### src/rtl/nn_load_sched.sv
// Streams a 3-layer network's weights and biases from a config port into addressed strobes.
// Optional end-of-load checksum word: define NN_LOAD_CHECKSUM_EN.
module nn_load_sched #(
    parameter int data_width = 16,
    parameter int L1_NEURONS = 30,
    parameter int L2_NEURONS = 30,
    parameter int L3_NEURONS = 10,
    parameter int L1_WEIGHTS = 784,
    parameter int L2_WEIGHTS = 30,
    parameter int L3_WEIGHTS = 30
) (
    input  logic                    clk,
    input  logic                    rst,
    input  logic                    start,
    input  logic [data_width-1:0]   cfg_data,
    input  logic                    cfg_valid,
    output logic                    cfg_ready,
    output logic [data_width-1:0]   weight_out,
    output logic                    weight_valid,
    output logic [2*data_width-1:0] bias_out,
    output logic                    bias_valid,
    output logic [1:0]              layer_sel,
    output logic [7:0]              neuron_sel,
    output logic [9:0]              weight_idx,
    output logic                    busy,
    output logic                    done,
    output logic                    start_err,
`ifdef NN_LOAD_CHECKSUM_EN
    output logic                    chk_err,
`endif
    output logic [2:0]              state_dbg
);

    // Handshake: a cfg word transfers on a rising edge where cfg_valid && cfg_ready;
    // cfg_ready depends only on state, and the source must hold cfg_data until it transfers.
    typedef enum logic [2:0] {
        S_IDLE    = 3'd0,
        S_WEIGHT  = 3'd1,
        S_BIAS_LO = 3'd2,
        S_BIAS_HI = 3'd3,
        S_FINISH  = 3'd4
`ifdef NN_LOAD_CHECKSUM_EN
        , S_CHECK = 3'd5
`endif
    } state_t;

    localparam logic [9:0] L1_LAST_W = 10'(L1_WEIGHTS - 1);
    localparam logic [9:0] L2_LAST_W = 10'(L2_WEIGHTS - 1);
    localparam logic [9:0] L3_LAST_W = 10'(L3_WEIGHTS - 1);
    localparam logic [7:0] L1_LAST_N = 8'(L1_NEURONS - 1);
    localparam logic [7:0] L2_LAST_N = 8'(L2_NEURONS - 1);
    localparam logic [7:0] L3_LAST_N = 8'(L3_NEURONS - 1);

    state_t                state, state_nxt;
    logic [1:0]            layer;
    logic [7:0]            neuron;
    logic [9:0]            idx;
    logic [data_width-1:0] bias_lo;
    logic [9:0]            last_w;
    logic [7:0]            last_n;
    logic                  accept;
    logic                  last_neuron_of_net;
`ifdef NN_LOAD_CHECKSUM_EN
    logic [data_width-1:0] sum;
`endif

    always_comb begin
        last_w = L3_LAST_W;
        last_n = L3_LAST_N;
        case (layer)
            2'd0: begin
                last_w = L1_LAST_W;
                last_n = L1_LAST_N;
            end
            2'd1: begin
                last_w = L2_LAST_W;
                last_n = L2_LAST_N;
            end
            default: ;
        endcase
    end

    assign accept             = cfg_valid && cfg_ready;
    assign last_neuron_of_net = (neuron == last_n) && (layer == 2'd2);

    always_ff @(posedge clk) begin
        if (rst) state <= S_IDLE;
        else     state <= state_nxt;
    end

    always_comb begin
        state_nxt = state;
        case (state)
            S_IDLE:    if (start) state_nxt = S_WEIGHT;
            S_WEIGHT:  if (accept && idx == last_w) state_nxt = S_BIAS_LO;
            S_BIAS_LO: if (accept) state_nxt = S_BIAS_HI;
            S_BIAS_HI: begin
                if (accept) begin
`ifdef NN_LOAD_CHECKSUM_EN
                    state_nxt = last_neuron_of_net ? S_CHECK : S_WEIGHT;
`else
                    state_nxt = last_neuron_of_net ? S_FINISH : S_WEIGHT;
`endif
                end
            end
`ifdef NN_LOAD_CHECKSUM_EN
            S_CHECK:   if (accept) state_nxt = (cfg_data == sum) ? S_FINISH : S_IDLE;
`endif
            S_FINISH:  state_nxt = S_IDLE;
            default:   state_nxt = S_IDLE;
        endcase
    end

    always_comb begin
        cfg_ready = 1'b0;
        busy      = (state != S_IDLE);
        done      = (state == S_FINISH);
        state_dbg = state;
        case (state)
            S_WEIGHT, S_BIAS_LO, S_BIAS_HI: cfg_ready = 1'b1;
`ifdef NN_LOAD_CHECKSUM_EN
            S_CHECK:                        cfg_ready = 1'b1;
`endif
            default: ;
        endcase
    end

    // Counters, strobes and the registered address outputs.
    always_ff @(posedge clk) begin
        if (rst) begin
            layer        <= '0;
            neuron       <= '0;
            idx          <= '0;
            bias_lo      <= '0;
            weight_out   <= '0;
            weight_valid <= 1'b0;
            bias_out     <= '0;
            bias_valid   <= 1'b0;
            layer_sel    <= '0;
            neuron_sel   <= '0;
            weight_idx   <= '0;
            start_err    <= 1'b0;
`ifdef NN_LOAD_CHECKSUM_EN
            sum          <= '0;
            chk_err      <= 1'b0;
`endif
        end else begin
            weight_valid <= 1'b0;
            bias_valid   <= 1'b0;
            start_err    <= start && (state != S_IDLE);
`ifdef NN_LOAD_CHECKSUM_EN
            chk_err      <= 1'b0;
`endif
            if (state == S_IDLE && start) begin
                layer  <= '0;
                neuron <= '0;
                idx    <= '0;
`ifdef NN_LOAD_CHECKSUM_EN
                sum    <= '0;
`endif
            end
            if (accept) begin
                case (state)
                    S_WEIGHT: begin
                        weight_out   <= cfg_data;
                        weight_valid <= 1'b1;
                        layer_sel    <= layer;
                        neuron_sel   <= neuron;
                        weight_idx   <= idx;
                        idx          <= (idx == last_w) ? 10'd0 : idx + 10'd1;
`ifdef NN_LOAD_CHECKSUM_EN
                        sum          <= sum + cfg_data;
`endif
                    end
                    S_BIAS_LO: begin
                        bias_lo <= cfg_data;
`ifdef NN_LOAD_CHECKSUM_EN
                        sum     <= sum + cfg_data;
`endif
                    end
                    S_BIAS_HI: begin
                        bias_out   <= {cfg_data, bias_lo};
                        bias_valid <= 1'b1;
                        layer_sel  <= layer;
                        neuron_sel <= neuron;
`ifdef NN_LOAD_CHECKSUM_EN
                        sum        <= sum + cfg_data;
`endif
                        if (neuron != last_n) begin
                            neuron <= neuron + 8'd1;
                        end else if (layer != 2'd2) begin
                            layer  <= layer + 2'd1;
                            neuron <= '0;
                        end
                    end
`ifdef NN_LOAD_CHECKSUM_EN
                    S_CHECK: chk_err <= (cfg_data != sum);
`endif
                    default: ;
                endcase
            end
        end
    end

endmodule
### config.mk
export PLATFORM = asap7
export DESIGN_NAME = nn_load_sched
export DESIGN_NICKNAME = d
export VERILOG_FILES = /design/src/rtl/nn_load_sched.sv
export SDC_FILE = /design/constraint.sdc
export NUM_CORES = 1
export LEC_CHECK = 0
export ABC_AREA = 1
export BUFFER_PORTS_ARGS = -buffer_cell BUFx2_ASAP7_75t_R
export CAP_MARGIN = 20
export CELL_PAD_IN_SITES_DETAIL_PLACEMENT = 1
export CELL_PAD_IN_SITES_GLOBAL_PLACEMENT = 1
export CORE_ASPECT_RATIO = 0.7
export CORE_MARGIN = 1.2
export CORE_UTILIZATION = 44
export CORNER = TC
export CTS_CLUSTER_DIAMETER = 25
export CTS_CLUSTER_SIZE = 25
export DETAILED_ROUTE_END_ITERATION = 12
export GPL_TIMING_DRIVEN = 0
export PLACE_DENSITY = 0.92
export SYNTH_ARGS = -nofsm -noshare
export SYNTH_HDL_FRONTEND = slang
export SYNTH_SLANG_ARGS = --single-unit
export TNS_END_PERCENT = 1
### constraint.sdc
# times in ps, capacitances in fF
create_clock -name clk -period 330 [get_ports clk]
set_input_delay 33 -clock clk [delete_from_list [all_inputs] [get_ports clk]]
set_output_delay 33 -clock clk [all_outputs]
set_load 5 [all_outputs]
# ---- Yosys cells after proc, flatten, opt, wreduce, memory -nomap -nowiden
# Cells that the tools add are included.
dict set report totals {
  word_cells 73
  out_inout_bits 77
  register_bits 110
}
dict set report op_classes {
  n_addsub 3
  n_reduce_logical 17
  n_eq_ne 14
  bitwise_logic 1
  n_mux 25
}
# cell n
set op_table {}
lappend op_table {{$mux W10} 5}
lappend op_table {{$mux W8} 5}
lappend op_table {{$mux W3} 5}
lappend op_table {{$pmux W3 S4} 1}
lappend op_table {{$add A10 B1 Y10 const B} 1}
lappend op_table {{$eq A10 B10 Y1} 1}
lappend op_table {{$mux W2} 5}
lappend op_table {{$ne A2 B2 Y1 const B} 5}
lappend op_table {{$add A8 B1 Y8 const B} 1}
lappend op_table {{$eq A8 B8 Y1} 1}
lappend op_table {{$ne A8 B8 Y1} 1}
lappend op_table {{$reduce_and A2 Y1} 4}
lappend op_table {{$eq A3 B2 Y1 const B} 2}
lappend op_table {{$reduce_or A2 Y1} 3}
lappend op_table {{$logic_and A1 B1 Y1} 5}
lappend op_table {{$mux W5} 1}
lappend op_table {{$reduce_and A4 Y1} 1}
lappend op_table {{$eq A3 B1 Y1 const B} 1}
lappend op_table {{$eq A3 B3 Y1 const B} 1}
lappend op_table {{$logic_not A3 Y1} 1}
lappend op_table {{$mux W1} 3}
lappend op_table {{$reduce_bool A3 Y1} 1}
lappend op_table {{$reduce_or A3 Y1} 1}
lappend op_table {{$add A2 B1 Y2 const B} 1}
lappend op_table {{other kinds (4)} 4}

# ---- Depth between registers and ports, before layout
# Gate-level depths: netlist of the first run.
dict set report logic_depth {
  ltp_word 8
  depth_mapped 9
  ltp_nobuf 8
}

# ---- Worst setup path after synthesis of the first run
# OpenSTA, ideal clock, no wires.
dict set report synth_timing {
  kind {reg-to-reg}
  startpoint {register idx[1]}
  endpoint {register idx[9]}
  setup_ps 20.3
  arrival_time_ps 239.5
  setup_slack_ps 70.2
  path_stages_with_launch 9
  required_time_ps 309.7
  period_less_slack_ps 259.8
  cell_sequence {DFFHQNx1 NOR2x2 NAND2x2 NOR2x2 NAND3x1 NOR2x1 OAI21x1 NOR2x1 NOR2x2}
}
dict set report synth_between {
  elab_chain_len 4
  elab_cells_between_ends 5
  cone_classes {add/sub (1); eq/ne (1); mux (3)}
}
# item line_no
set synth_lines {}
lappend synth_lines {{start, declared} 57} ;# logic [9:0] idx;
lappend synth_lines {{start signal, assigned} 170} ;# idx <= (idx == last_w) ? 10'd0 : idx + 10'd1;
lappend synth_lines {{$add A10 B1 Y10 / $eq A10 B10 Y1 (equally long branches)} 170}
lappend synth_lines {{$mux W10 (*)} 170}
lappend synth_lines {{$mux W10 (*)} 163} ;# case (state)
lappend synth_lines {{$mux W10 (*)} 162} ;# if (accept) begin
# Every way passes the cells marked *; elsewhere a longest branch is shown, timed or not.
# A chain may end at the register's enable or synchronous reset.

# ---- Worst setup path after layout of the first run
dict set report layout_timing {
  startpoint {register state[0], in the netlist state_dbg[0]}
  endpoint {output port busy}
}
dict set report layout_between {
  elab_chain_len 1
}
# item line_no
set layout_lines {}
lappend layout_lines {{start, declared} 54} ;# state_t state, state_nxt;
lappend layout_lines {{start signal, assigned} 88} ;# else state <= state_nxt;
lappend layout_lines {{$reduce_bool A3 Y1} 116} ;# busy = (state != S_IDLE);
lappend layout_lines {{end, declared} 25} ;# output logic busy,
# No other way between the ends.

==> impl_results.md, run 1 <==
* Slew Limit Fails at 0
* GRT overflow at 0
* Die height at 13.2 um
* Hold WS at 11.2 ps
* # clock sinks at 110
* Postcts setup bufs at 0
* Number of global-route vias before repair at 5285
* PD cells at 14500 nW/um2
* Fill cell count at 1174
* Switch Pwr at 437 uW
* Mapped Cells at 574
* Final Cycle Share at 0.916
* 1st-pass router iterations at 4
* CTS tree: built
* Hold_sp: cfg_data[0]
* Mapped cell area at 72.8 um2
* Required time worst endpoint at 297 ps
* Gate power share at 0.350
* Antenna Cells at 0
* Sequential power share at 0.432
* Clk slew on worst S/H paths at 32 ps
* Gpl congestion at 0.532
* CP max FO at 4
* Hold WC Path Type: in -> reg
* Outcome: finished clean
* Lkg Pwr at 82.1 nW
* Routed WL at 1660 um
* Total core area at 161 um2
* Die W at 17.8 um
* DRC viols at 0
* Warning count from the yosys run at 1
* Final nets at 721
* Skew-Pair Late Insertion Delay at 69 ps
* Clock power frac at 0.217
* Area Growth Syn to Fin at 18.3%
* CTS Buffer Depth at 2
* Kind of critical path: reg -> out
* Hpwl dp at 1270 um
* Vias at 5334
* Final Util at 0.536
* # setup viols final at 0
* RSZ-0062 raised after global routing: false
* Ports at 97
* Register area share after synthesis at 0.440
* Max Freq at 3.31 GHz
* CP startpoint kind: flop
* Total placed instance area at 82.1 um2
* Netlist cell types at 31
* Most frequent cells in the layout: 140 x BUFx2, 110 x DFFHQNx1, 102 x INVx1, 83 x OA21x2, 60 x NAND2x1
* # port buffers at 96
* Syn nets at 594
* Initial core utilization at 0.453
* Setup crit end kind: primary output
* Number of DRC violations after detailed-routing iteration 0 at 68
* Final hold vios at 0
* Synth Flop Type: DFFHQNx1
* Number of CTS-inserted buffers at 9
* Most common cell after layout, fill and taps aside: BUFx2
* Max Clock Skew at 5.59 ps
* Drt wl/cell at 2.12 um
* Final ANT Viol Nets at 0
* Internal power at 810 uW
* Gr usage total at 0.0863
* CTS H-tree depth at 3
* Synth async-reset ratio at 0
* Placed cell count at 748
* Site Rows at 39
* Worst Tran Pin Value at 77.7 ps
* Min Tclk post-route at 302 ps
* Max cap viols at 0
* Worst rel slew slack at 0.757
* Post-Route Setup TNS at 0 ps
* Worst vdd ir at 3.87 mV
* #FFs+latches synth at 110
* R2R Path Start: state_dbg[0]
* Worst endpoint data arrival time at 269 ps
* Post-Layout Inst Area at 86.2 um2
* First-pass GRT wire length at 2670 um
* Root Driver: BUFx4
* Die area at 234 um2
* Syn Area/Cell at 0.127 um2
* Share of layout cells above drive strength 1 at 0.433
* CP startpoint: state_dbg[0]
* Vias per cell at 6.80
* Finished Layout Cells at 784
* Switching fraction of total power at 0.350
* Pin count of the biggest net entering global routing at 18
## final cells by class
class,count,area (um2),share of cell area
multi-input combinational,321,33.1,0.384
clock inverter,1,0.321,0.00372
timing repair buffer,116,8.46,0.0981
inverter,110,5.00,0.0580
buffer,33,2.70,0.0313
clock buffer,15,2.30,0.0267
sequential,110,32.1,0.372
tap,78,2.27,0.0264
## flip-flops by register name (all words and copies together) (netlist names)
| signal | cells |
|---|---|
| bias_out | 32 |
| bias_lo | 16 |
| weight_out | 16 |
| idx | 10 |
| weight_idx | 10 |
| neuron | 8 |
| neuron_sel | 8 |
| state_dbg | 3 |
| layer | 2 |
| layer_sel | 2 |
| bias_valid | 1 |
| start_err | 1 |
| weight_valid | 1 |
## power groups by stage
stage          clock network [mW]  logic, mW  registers, mW
2_1_floorplan                   0      0.335          0.554
3_3_place_gp                    0      0.426          0.557
3_5_place_dp                    0      0.433          0.559
4_1_cts                     0.274      0.439          0.540
5_1_grt                     0.285      0.457          0.543
6_report                    0.271      0.437          0.539
## worst paths after layout
kind / slack (ps) / cells past startpoint / endpoint
worst max-delay path: 28 / 4 / busy
worst min-delay path: 11 / 3 / bias_lo[0]
worst max register to register: 42 / 7 / neuron[4]
worst min register to register: 51 / 1 / bias_out[3]
## critical path, cell delays in order, from the launching register on
cell	delay, ps
DFFHQNx1	78
NAND2x1	41
NOR2x1	32
INVx1	19
BUFx2	31
## cells by family after synthesis
logic type / after synthesis / share of synthesized area
AO/OA/AOI/OAI: 189 / 0.278
XOR/XNOR: 1 / 0.00220
AND/OR/NAND/NOR: 131 / 0.174
buffers and inverters: 143 / 0.106
flip-flops: 110 / 0.440
## per-layer routing
layer / track usage / wire [um] / vias up
M3: 0.166 / 777 / 271
M6: 0 / 3 / 0
M5: 0.0214 / 50 / 2
M1: - / - / 2083
M2: 0.204 / 698 / 2913
M4: 0.0294 / 132 / 65
M7: 0 / 0 / -
## synth_stat cells, types with 2 or more instances
library cell	count	area, um2
OA21x2	83	8.47
INVx1	102	4.46
BUFx3	7	0.612
OR3x1	6	0.525
AOI21x1	32	3.73
OAI21x1	19	2.22
OAI22x1	2	0.292
AO21x1	24	2.10
INVx4	2	0.175
NAND2x1	60	5.25
BUFx2	23	1.68
NOR2x2	5	0.729
BUFx6f	2	0.292
NAND2x2	5	0.729
NOR3x1	2	0.321
DFFHQNx1	110	32.1
NOR2x1	28	2.45
OA211x2	27	3.15
AND3x1	8	0.700
INVx2	5	0.292
OR4x1	2	0.204
AND2x2	8	0.700
NAND3x1	4	0.642
## timing repair
action | in CTS | in global routing
hold buffers | 19 | 1
resized for setup | 0 | 0
hold endpoints to repair | 27 | 2
## metrics by stage
| step | total power, mW | worst slack, ps |
|---|---|---|
| after CTS | 1.25 | 26.5 |
| final | 1.25 | 27.7 |
| after global placement | 0.983 | 54.9 |
| after global routing | 1.28 | 16.2 |
| after floorplan | 0.889 | 70.2 |
| after detailed placement | 0.992 | 47.8 |
Note: power is estimated with default switching activity, not from simulation.
==> run 2: changes to the inputs <==
- PLACE_DENSITY: 0.92 -> 0.88
==> run 2 against run 1 <==
Clock skew is 0.15 ps higher. Core utilization fell by 0.30 points. Routed wire length shrank 0.72%. Die area unchanged. Total power decreased by 4.3%. Global-route usage is 0.12 points lower. Via count increased by 0.34%. Largest cell class unchanged. Largest power group unchanged. Fmax down 1.4%. First-iteration DRC count is 47% higher. Design area is 0.56% lower.
==> impl_results.md, run 2 (synthesized netlist as in run 1, its figures left out) <==
* Worst vdd ir at 4.00 mV (was 3.87 mV)
* Lkg Pwr at 80.9 nW (was 82.1 nW)
* Number of DRC violations after detailed-routing iteration 0 at 100 (was 68)
* Hold WC Path Type: in -> reg (unchanged)
* Kind of critical path: reg -> out (unchanged)
* Worst endpoint data arrival time at 273 ps (was 269 ps)
* Most common cell after layout, fill and taps aside: BUFx2 (unchanged)
* Multi-input gate area at 33.1 um2 (unchanged)
* Required time worst endpoint at 297 ps (about the same)
* Most frequent cells in the layout: 139 x BUFx2, 110 x DFFHQNx1, 102 x INVx1, 83 x OA21x2, 60 x NAND2x1 (was 140 x BUFx2, 110 x DFFHQNx1, 102 x INVx1, 83 x OA21x2, 60 x NAND2x1)
* CP startpoint kind: flop (unchanged)
* Place WS at 44.7 ps (was 47.8 ps)
* First-pass GRT wire length at 2640 um (was 2670 um)
* Max Freq at 3.26 GHz (was 3.31 GHz)
* Register with the most flip-flops: bias_out (unchanged)
* Final ANT Viol Nets at 0 (unchanged)
* M4 wire length at 117 um (was 132 um)
* Area Growth Syn to Fin at 17.7% (was 18.3%)
* Worst Tran Pin Value at 75.7 ps (was 77.7 ps)
* Number of global-route vias before repair at 5289 (was 5285)
* Register Area at 32.1 um2 (unchanged)
* Routed WL at 1650 um (was 1660 um)
* Die W at 17.8 um (unchanged)
* Routed wl M3 at 785 um (was 777 um)
* Site Rows at 39 (unchanged)
* Initial core utilization at 0.453 (unchanged)
* Final WS setup at 23.5 ps (was 27.7 ps)
* Post-Route Setup TNS at 0 ps (unchanged)
* Clk slew on worst S/H paths at 35 ps (was 32 ps)
* Max cap viols at 0 (unchanged)
* Setup crit end kind: primary output (unchanged)
* PD cells at 13900 nW/um2 (was 14500 nW/um2)
* Max Clock Skew at 5.75 ps (was 5.59 ps)
* 1st-pass router iterations at 3 (was 4)
* CTS H-tree depth at 3 (unchanged)
* Gpl congestion at 0.548 (was 0.532)
* RSZ-0062 raised after global routing: false (unchanged)
* Slew Limit Fails at 0 (unchanged)
* CP max FO at 4 (unchanged)
* CTS Buffer Depth at 2 (unchanged)
* Share of layout cells above drive strength 1 at 0.433 (unchanged)
* Drt wl/cell at 2.10 um (was 2.12 um)
* GRT overflow at 0 (unchanged)
* Pin count of the biggest net entering global routing at 21 (was 18)
* Die area at 234 um2 (unchanged)
* Fill cell count at 1137 (was 1174)
* Vias per cell at 6.83 (was 6.80)
* Gr usage total at 0.0851 (was 0.0863)
* Antenna Cells at 0 (unchanged)
* Ports at 97 (unchanged)
* Outcome: finished clean (unchanged)
* Hpwl dp at 1260 um (was 1270 um)
* # clock sinks at 110 (unchanged)
* # port buffers at 96 (unchanged)
* Final nets at 721 (unchanged)
* Min Tclk post-route at 306 ps (was 302 ps)
* Total core area at 161 um2 (unchanged)
* # setup viols final at 0 (unchanged)
* Final Cycle Share at 0.929 (was 0.916)
* M2 wire length at 701 um (was 698 um)
* Worst rel slew slack at 0.763 (was 0.757)
* Biggest regs: bias_out (32), bias_lo (16), weight_out (16) (unchanged)
* Final hold vios at 0 (unchanged)
* Root Driver: BUFx4 (unchanged)
* Die height at 13.2 um (unchanged)
* CTS tree: built (unchanged)
* Max reg flops at 32 (unchanged)
* Vias at 5352 (was 5334)
* DRC viols at 0 (unchanged)
* Number of gates resized after cts at 0 (unchanged)
* Skew-Pair Late Insertion Delay at 69 ps (about the same)
* Number of CTS-inserted buffers at 9 (unchanged)
## run 2: repair_timing
item / in CTS / in global routing
endpoints found under the hold margin: 39 / 1
hold buffers: 19 / 1
setup buffers: 0 / 0
endpoints found under the setup margin: 0 / 0
## run 2: layer usage
layer  GRT usage  vias up  share of wire
M2         0.204     2942           0.42
M1             -     2083              -
M6             0        0              0
M5        0.0177        0          0.027
M4        0.0241       66          0.071
M7             0        -              0
M3         0.168      261           0.48
## run 2: power breakdown
group | internal, mW | switching [mW] | total (mW)
registers | 0.506 | 0.0325 | 0.538
clock network | 0.0697 | 0.148 | 0.218
logic | 0.166 | 0.271 | 0.437
total | 0.741 | 0.452 | 1.19
## run 2: through the flow
stage          power (mW)   util  hold slack (ps)  area [um2]  std cells
6_report             1.19  0.533             10.4        85.7        784
5_1_grt              1.23  0.533             5.55        85.7        784
4_1_cts              1.20  0.532             1.51        85.6        783
3_5_place_dp        0.992  0.510             54.7        82.1        748
3_3_place_gp        0.984  0.510             53.4        82.1        748
2_1_floorplan       0.889      -             29.9        72.8        574
## run 2: worst paths after layout
path	from	to	slack [ps]	depth (start not counted)
max	state_dbg[0]	busy	24	4
min	cfg_data[10]	bias_lo[10]	10	3
max reg2reg	state_dbg[0]	neuron[4]	37	7
min reg2reg	bias_lo[13]	bias_out[13]	49	1
## run 2: layout make-up
type / instances / area share
Buffer: 33 / 0.0315
Clock buffer: 10 / 0.0121
Clock inverter: 6 / 0.0129
Inverter: 110 / 0.0584
Multi-Input combinational cell: 321 / 0.386
Sequential cell: 110 / 0.374
Tap cell: 78 / 0.0265
Timing Repair Buffer: 116 / 0.0987
## run 2: critical path, cell delays in order (launching register included)
cell,delay (ps)
DFFHQNx1,79
NAND2x1,42
NOR2x1,32
INVx1,18
BUFx2,30
==> run 3: changes to the inputs <==
- REMOVE_ABC_BUFFERS: default -> 1
==> run 3 against run 2 <==
Flip-flop and latch count did not move. Combinational power fell by 3%. Die area did not move. Clock skew fell by 1.3 ps. Sequential share of layout area rose by 0.73 points. Design area fell by 1.9%. Worst hold slack improved by 1.8 ps. Fmax fell by 6.0%. Critical path depth rose by 2. Register-to-register slack got worse by 33 ps. Clock power rose by 4%. First-iteration DRC count fell by 10%. Critical path type is now reg -> reg. Largest power group unchanged. Highest routed layer unchanged.
==> impl_results.md, run 3 (synthesized netlist as in run 1, its figures left out) <==
* Max Clock Skew at 4.41 ps (was 5.75 ps)
* Ports at 97 (unchanged)
* Die height at 13.2 um (unchanged)
* Biggest regs: bias_out (32), bias_lo (16), weight_out (16) (unchanged)
* Final nets at 695 (was 721)
* PD cells at 14200 nW/um2 (was 13900 nW/um2)
* Die area at 234 um2 (unchanged)
* M2 wire length at 650 um (was 701 um)
* DRC viols at 0 (unchanged)
* Gpl congestion at 0.554 (was 0.548)
* Register with the most flip-flops: bias_out (unchanged)
* Pin count of the biggest net entering global routing at 40 (was 21)
* Routed wl M3 at 764 um (was 785 um)
* Antenna Cells at 0 (unchanged)
* Number of DRC violations after detailed-routing iteration 0 at 90 (was 100)
* Max reg flops at 32 (unchanged)
* Gr usage total at 0.0842 (was 0.0851)
* Kind of critical path: reg -> reg (was reg -> out)
* Setup crit end kind: flop (was primary output)
* Worst Tran Pin Value at 183 ps (was 75.7 ps)
* Final hold vios at 0 (unchanged)
* R2R Setup Slk at 4 ps (was 37 ps)
* Outcome: finished clean (unchanged)
* Post-Layout Inst Area at 84.1 um2 (was 85.7 um2)
* Most common cell after layout, fill and taps aside: BUFx2 (unchanged)
* CTS Buffer Depth at 2 (unchanged)
* Worst Reg-to-Reg Cells at 6 (was 7)
* Place WS at -123 ps (was 44.7 ps)
* Fill cell count at 1143 (was 1137)
* # clock sinks at 110 (unchanged)
* Worst rel slew slack at 0.429 (was 0.763)
* R2R Path Start: state_dbg[2] (was state_dbg[0])
* Drt wl/cell at 2.10 um (about the same)
* Post-Route Setup TNS at 0 ps (unchanged)
* Clk slew on worst S/H paths at 32 ps (was 35 ps)
* Number of global-route vias before repair at 5191 (was 5289)
* M4 wire length at 132 um (was 117 um)
* CTS H-tree depth at 3 (unchanged)
* Final Util at 0.523 (was 0.533)
* Required time worst endpoint at 381 ps (was 297 ps)
* Max cap viols at 0 (unchanged)
* Worst vdd ir at 4.20 mV (was 4.00 mV)
* Hpwl dp at 1060 um (was 1260 um)
* Root Driver: BUFx4 (unchanged)
* Most frequent cells in the layout: 116 x BUFx2, 109 x DFFHQNx1, 101 x INVx1, 83 x OA21x2, 62 x NAND2x1 (was 139 x BUFx2, 110 x DFFHQNx1, 102 x INVx1, 83 x OA21x2, 60 x NAND2x1)
* Slew Limit Fails at 0 (unchanged)
* Worst endpoint data arrival time at 378 ps (was 273 ps)
* Final WS setup at 3.80 ps (was 23.5 ps)
* Final Cycle Share at 0.988 (was 0.929)
* Hold WC Path Type: in -> reg (unchanged)
* First-pass GRT wire length at 2590 um (was 2640 um)
* Total placed instance area at 79.9 um2 (was 82.1 um2)
* Min Tclk post-route at 326 ps (was 306 ps)
* CP startpoint kind: flop (unchanged)
* CP startpoint: state_dbg[2] (was state_dbg[0])
* Multi-input gate area at 33.2 um2 (was 33.1 um2)
* Routed WL at 1590 um (was 1650 um)
* Vias per cell at 6.83 (about the same)
* Register Area at 32.1 um2 (about the same)
* Vias at 5178 (was 5352)
* Max Freq at 3.07 GHz (was 3.26 GHz)
* # port buffers at 96 (unchanged)
* Final ANT Viol Nets at 0 (unchanged)
* GRT overflow at 0 (unchanged)
* Share of layout cells above drive strength 1 at 0.413 (was 0.433)
* RSZ-0062 raised after global routing: false (unchanged)
* Site Rows at 39 (unchanged)
* RR Endpoint: neuron[0] (was neuron[4])
* Lkg Pwr at 78.8 nW (was 80.9 nW)
* Total core area at 161 um2 (unchanged)
* CTS tree: built (unchanged)
* Number of CTS-inserted buffers at 9 (unchanged)
* Initial core utilization at 0.453 (unchanged)
* CP endpoint: neuron[0] (was busy)
* 1st-pass router iterations at 4 (was 3)
* Die W at 17.8 um (unchanged)
* # setup viols final at 0 (unchanged)
* CP max FO at 35 (was 4)
* Skew-Pair Late Insertion Delay at 67 ps (was 69 ps)
* Area Growth Syn to Fin at 15.5% (was 17.7%)
## run 3: layout make-up
type	count	area share
inverter	110	0.0607
clock inverter	3	0.00589
clock buffer	13	0.0192
multi-input combinational	323	0.395
timing repair buffer	120	0.109
sequential	110	0.382
timing repair inverter	1	0.00104
tap	78	0.0270
## run 3: through the flow
| step | hold WS [ps] | power, mW | std cells |
|---|---|---|---|
| 2_1_floorplan | 27.7 | 0.874 | 541 |
| 3_3_place_gp | 53.0 | 0.971 | 715 |
| 4_1_cts | 9.92 | 1.20 | 755 |
| 6_report | 12.2 | 1.19 | 758 |
| 5_1_grt | 6.49 | 1.23 | 758 |
| 3_5_place_dp | 54.7 | 0.976 | 717 |
## run 3: what timing repair did
item / 4_1_cts / 5_1_grt
endpoints found under the hold margin: 33 / 0
setup buffers: 1 / 3
gates resized for setup: 8 / 0
cloned: 3 / 0
pin swaps: 7 / 1
hold buffers: 18 / 0
setup endpoints to repair: 90 / 6
## run 3: power breakdown
part           total (mW)  switching (mW)  internal [mW]
clock network       0.227           0.131         0.0963
logic               0.425           0.266          0.158
registers           0.543          0.0361          0.506
## run 3: per-layer routing
layer / up-vias / GRT usage / share of wire
M5: 0 / 0.0203 / 0.027
M3: 239 / 0.173 / 0.48
M6: 0 / 0 / 0
M2: 2846 / 0.185 / 0.41
M7: - / 0 / 0
M4: 60 / 0.0307 / 0.083
M1: 2033 / - / -
## run 3: worst min path at each step
| stage | depth (start not counted) | slack, ps | end | from |
|---|---|---|---|---|
| floorplan | 1 | 28 | idx[0] | rst |
| global placement | 1 | 53 | weight_idx[6] | weight_idx[6] |
| detailed placement | 1 | 55 | weight_idx[6] | weight_idx[6] |
| CTS | 3 | 10 | bias_lo[7] | cfg_data[7] |
| global route | 3 | 6 | bias_lo[7] | cfg_data[7] |
| finish | 3 | 12 | bias_lo[5] | cfg_data[5] |
## run 3: critical path: stages (launching register included)
cell      delay, ps
DFFHQNx1         77
AND3x4           58
NAND2x2          33
INVx5            28
AOI21x1          52
NAND2x1          19
AOI21x1          14
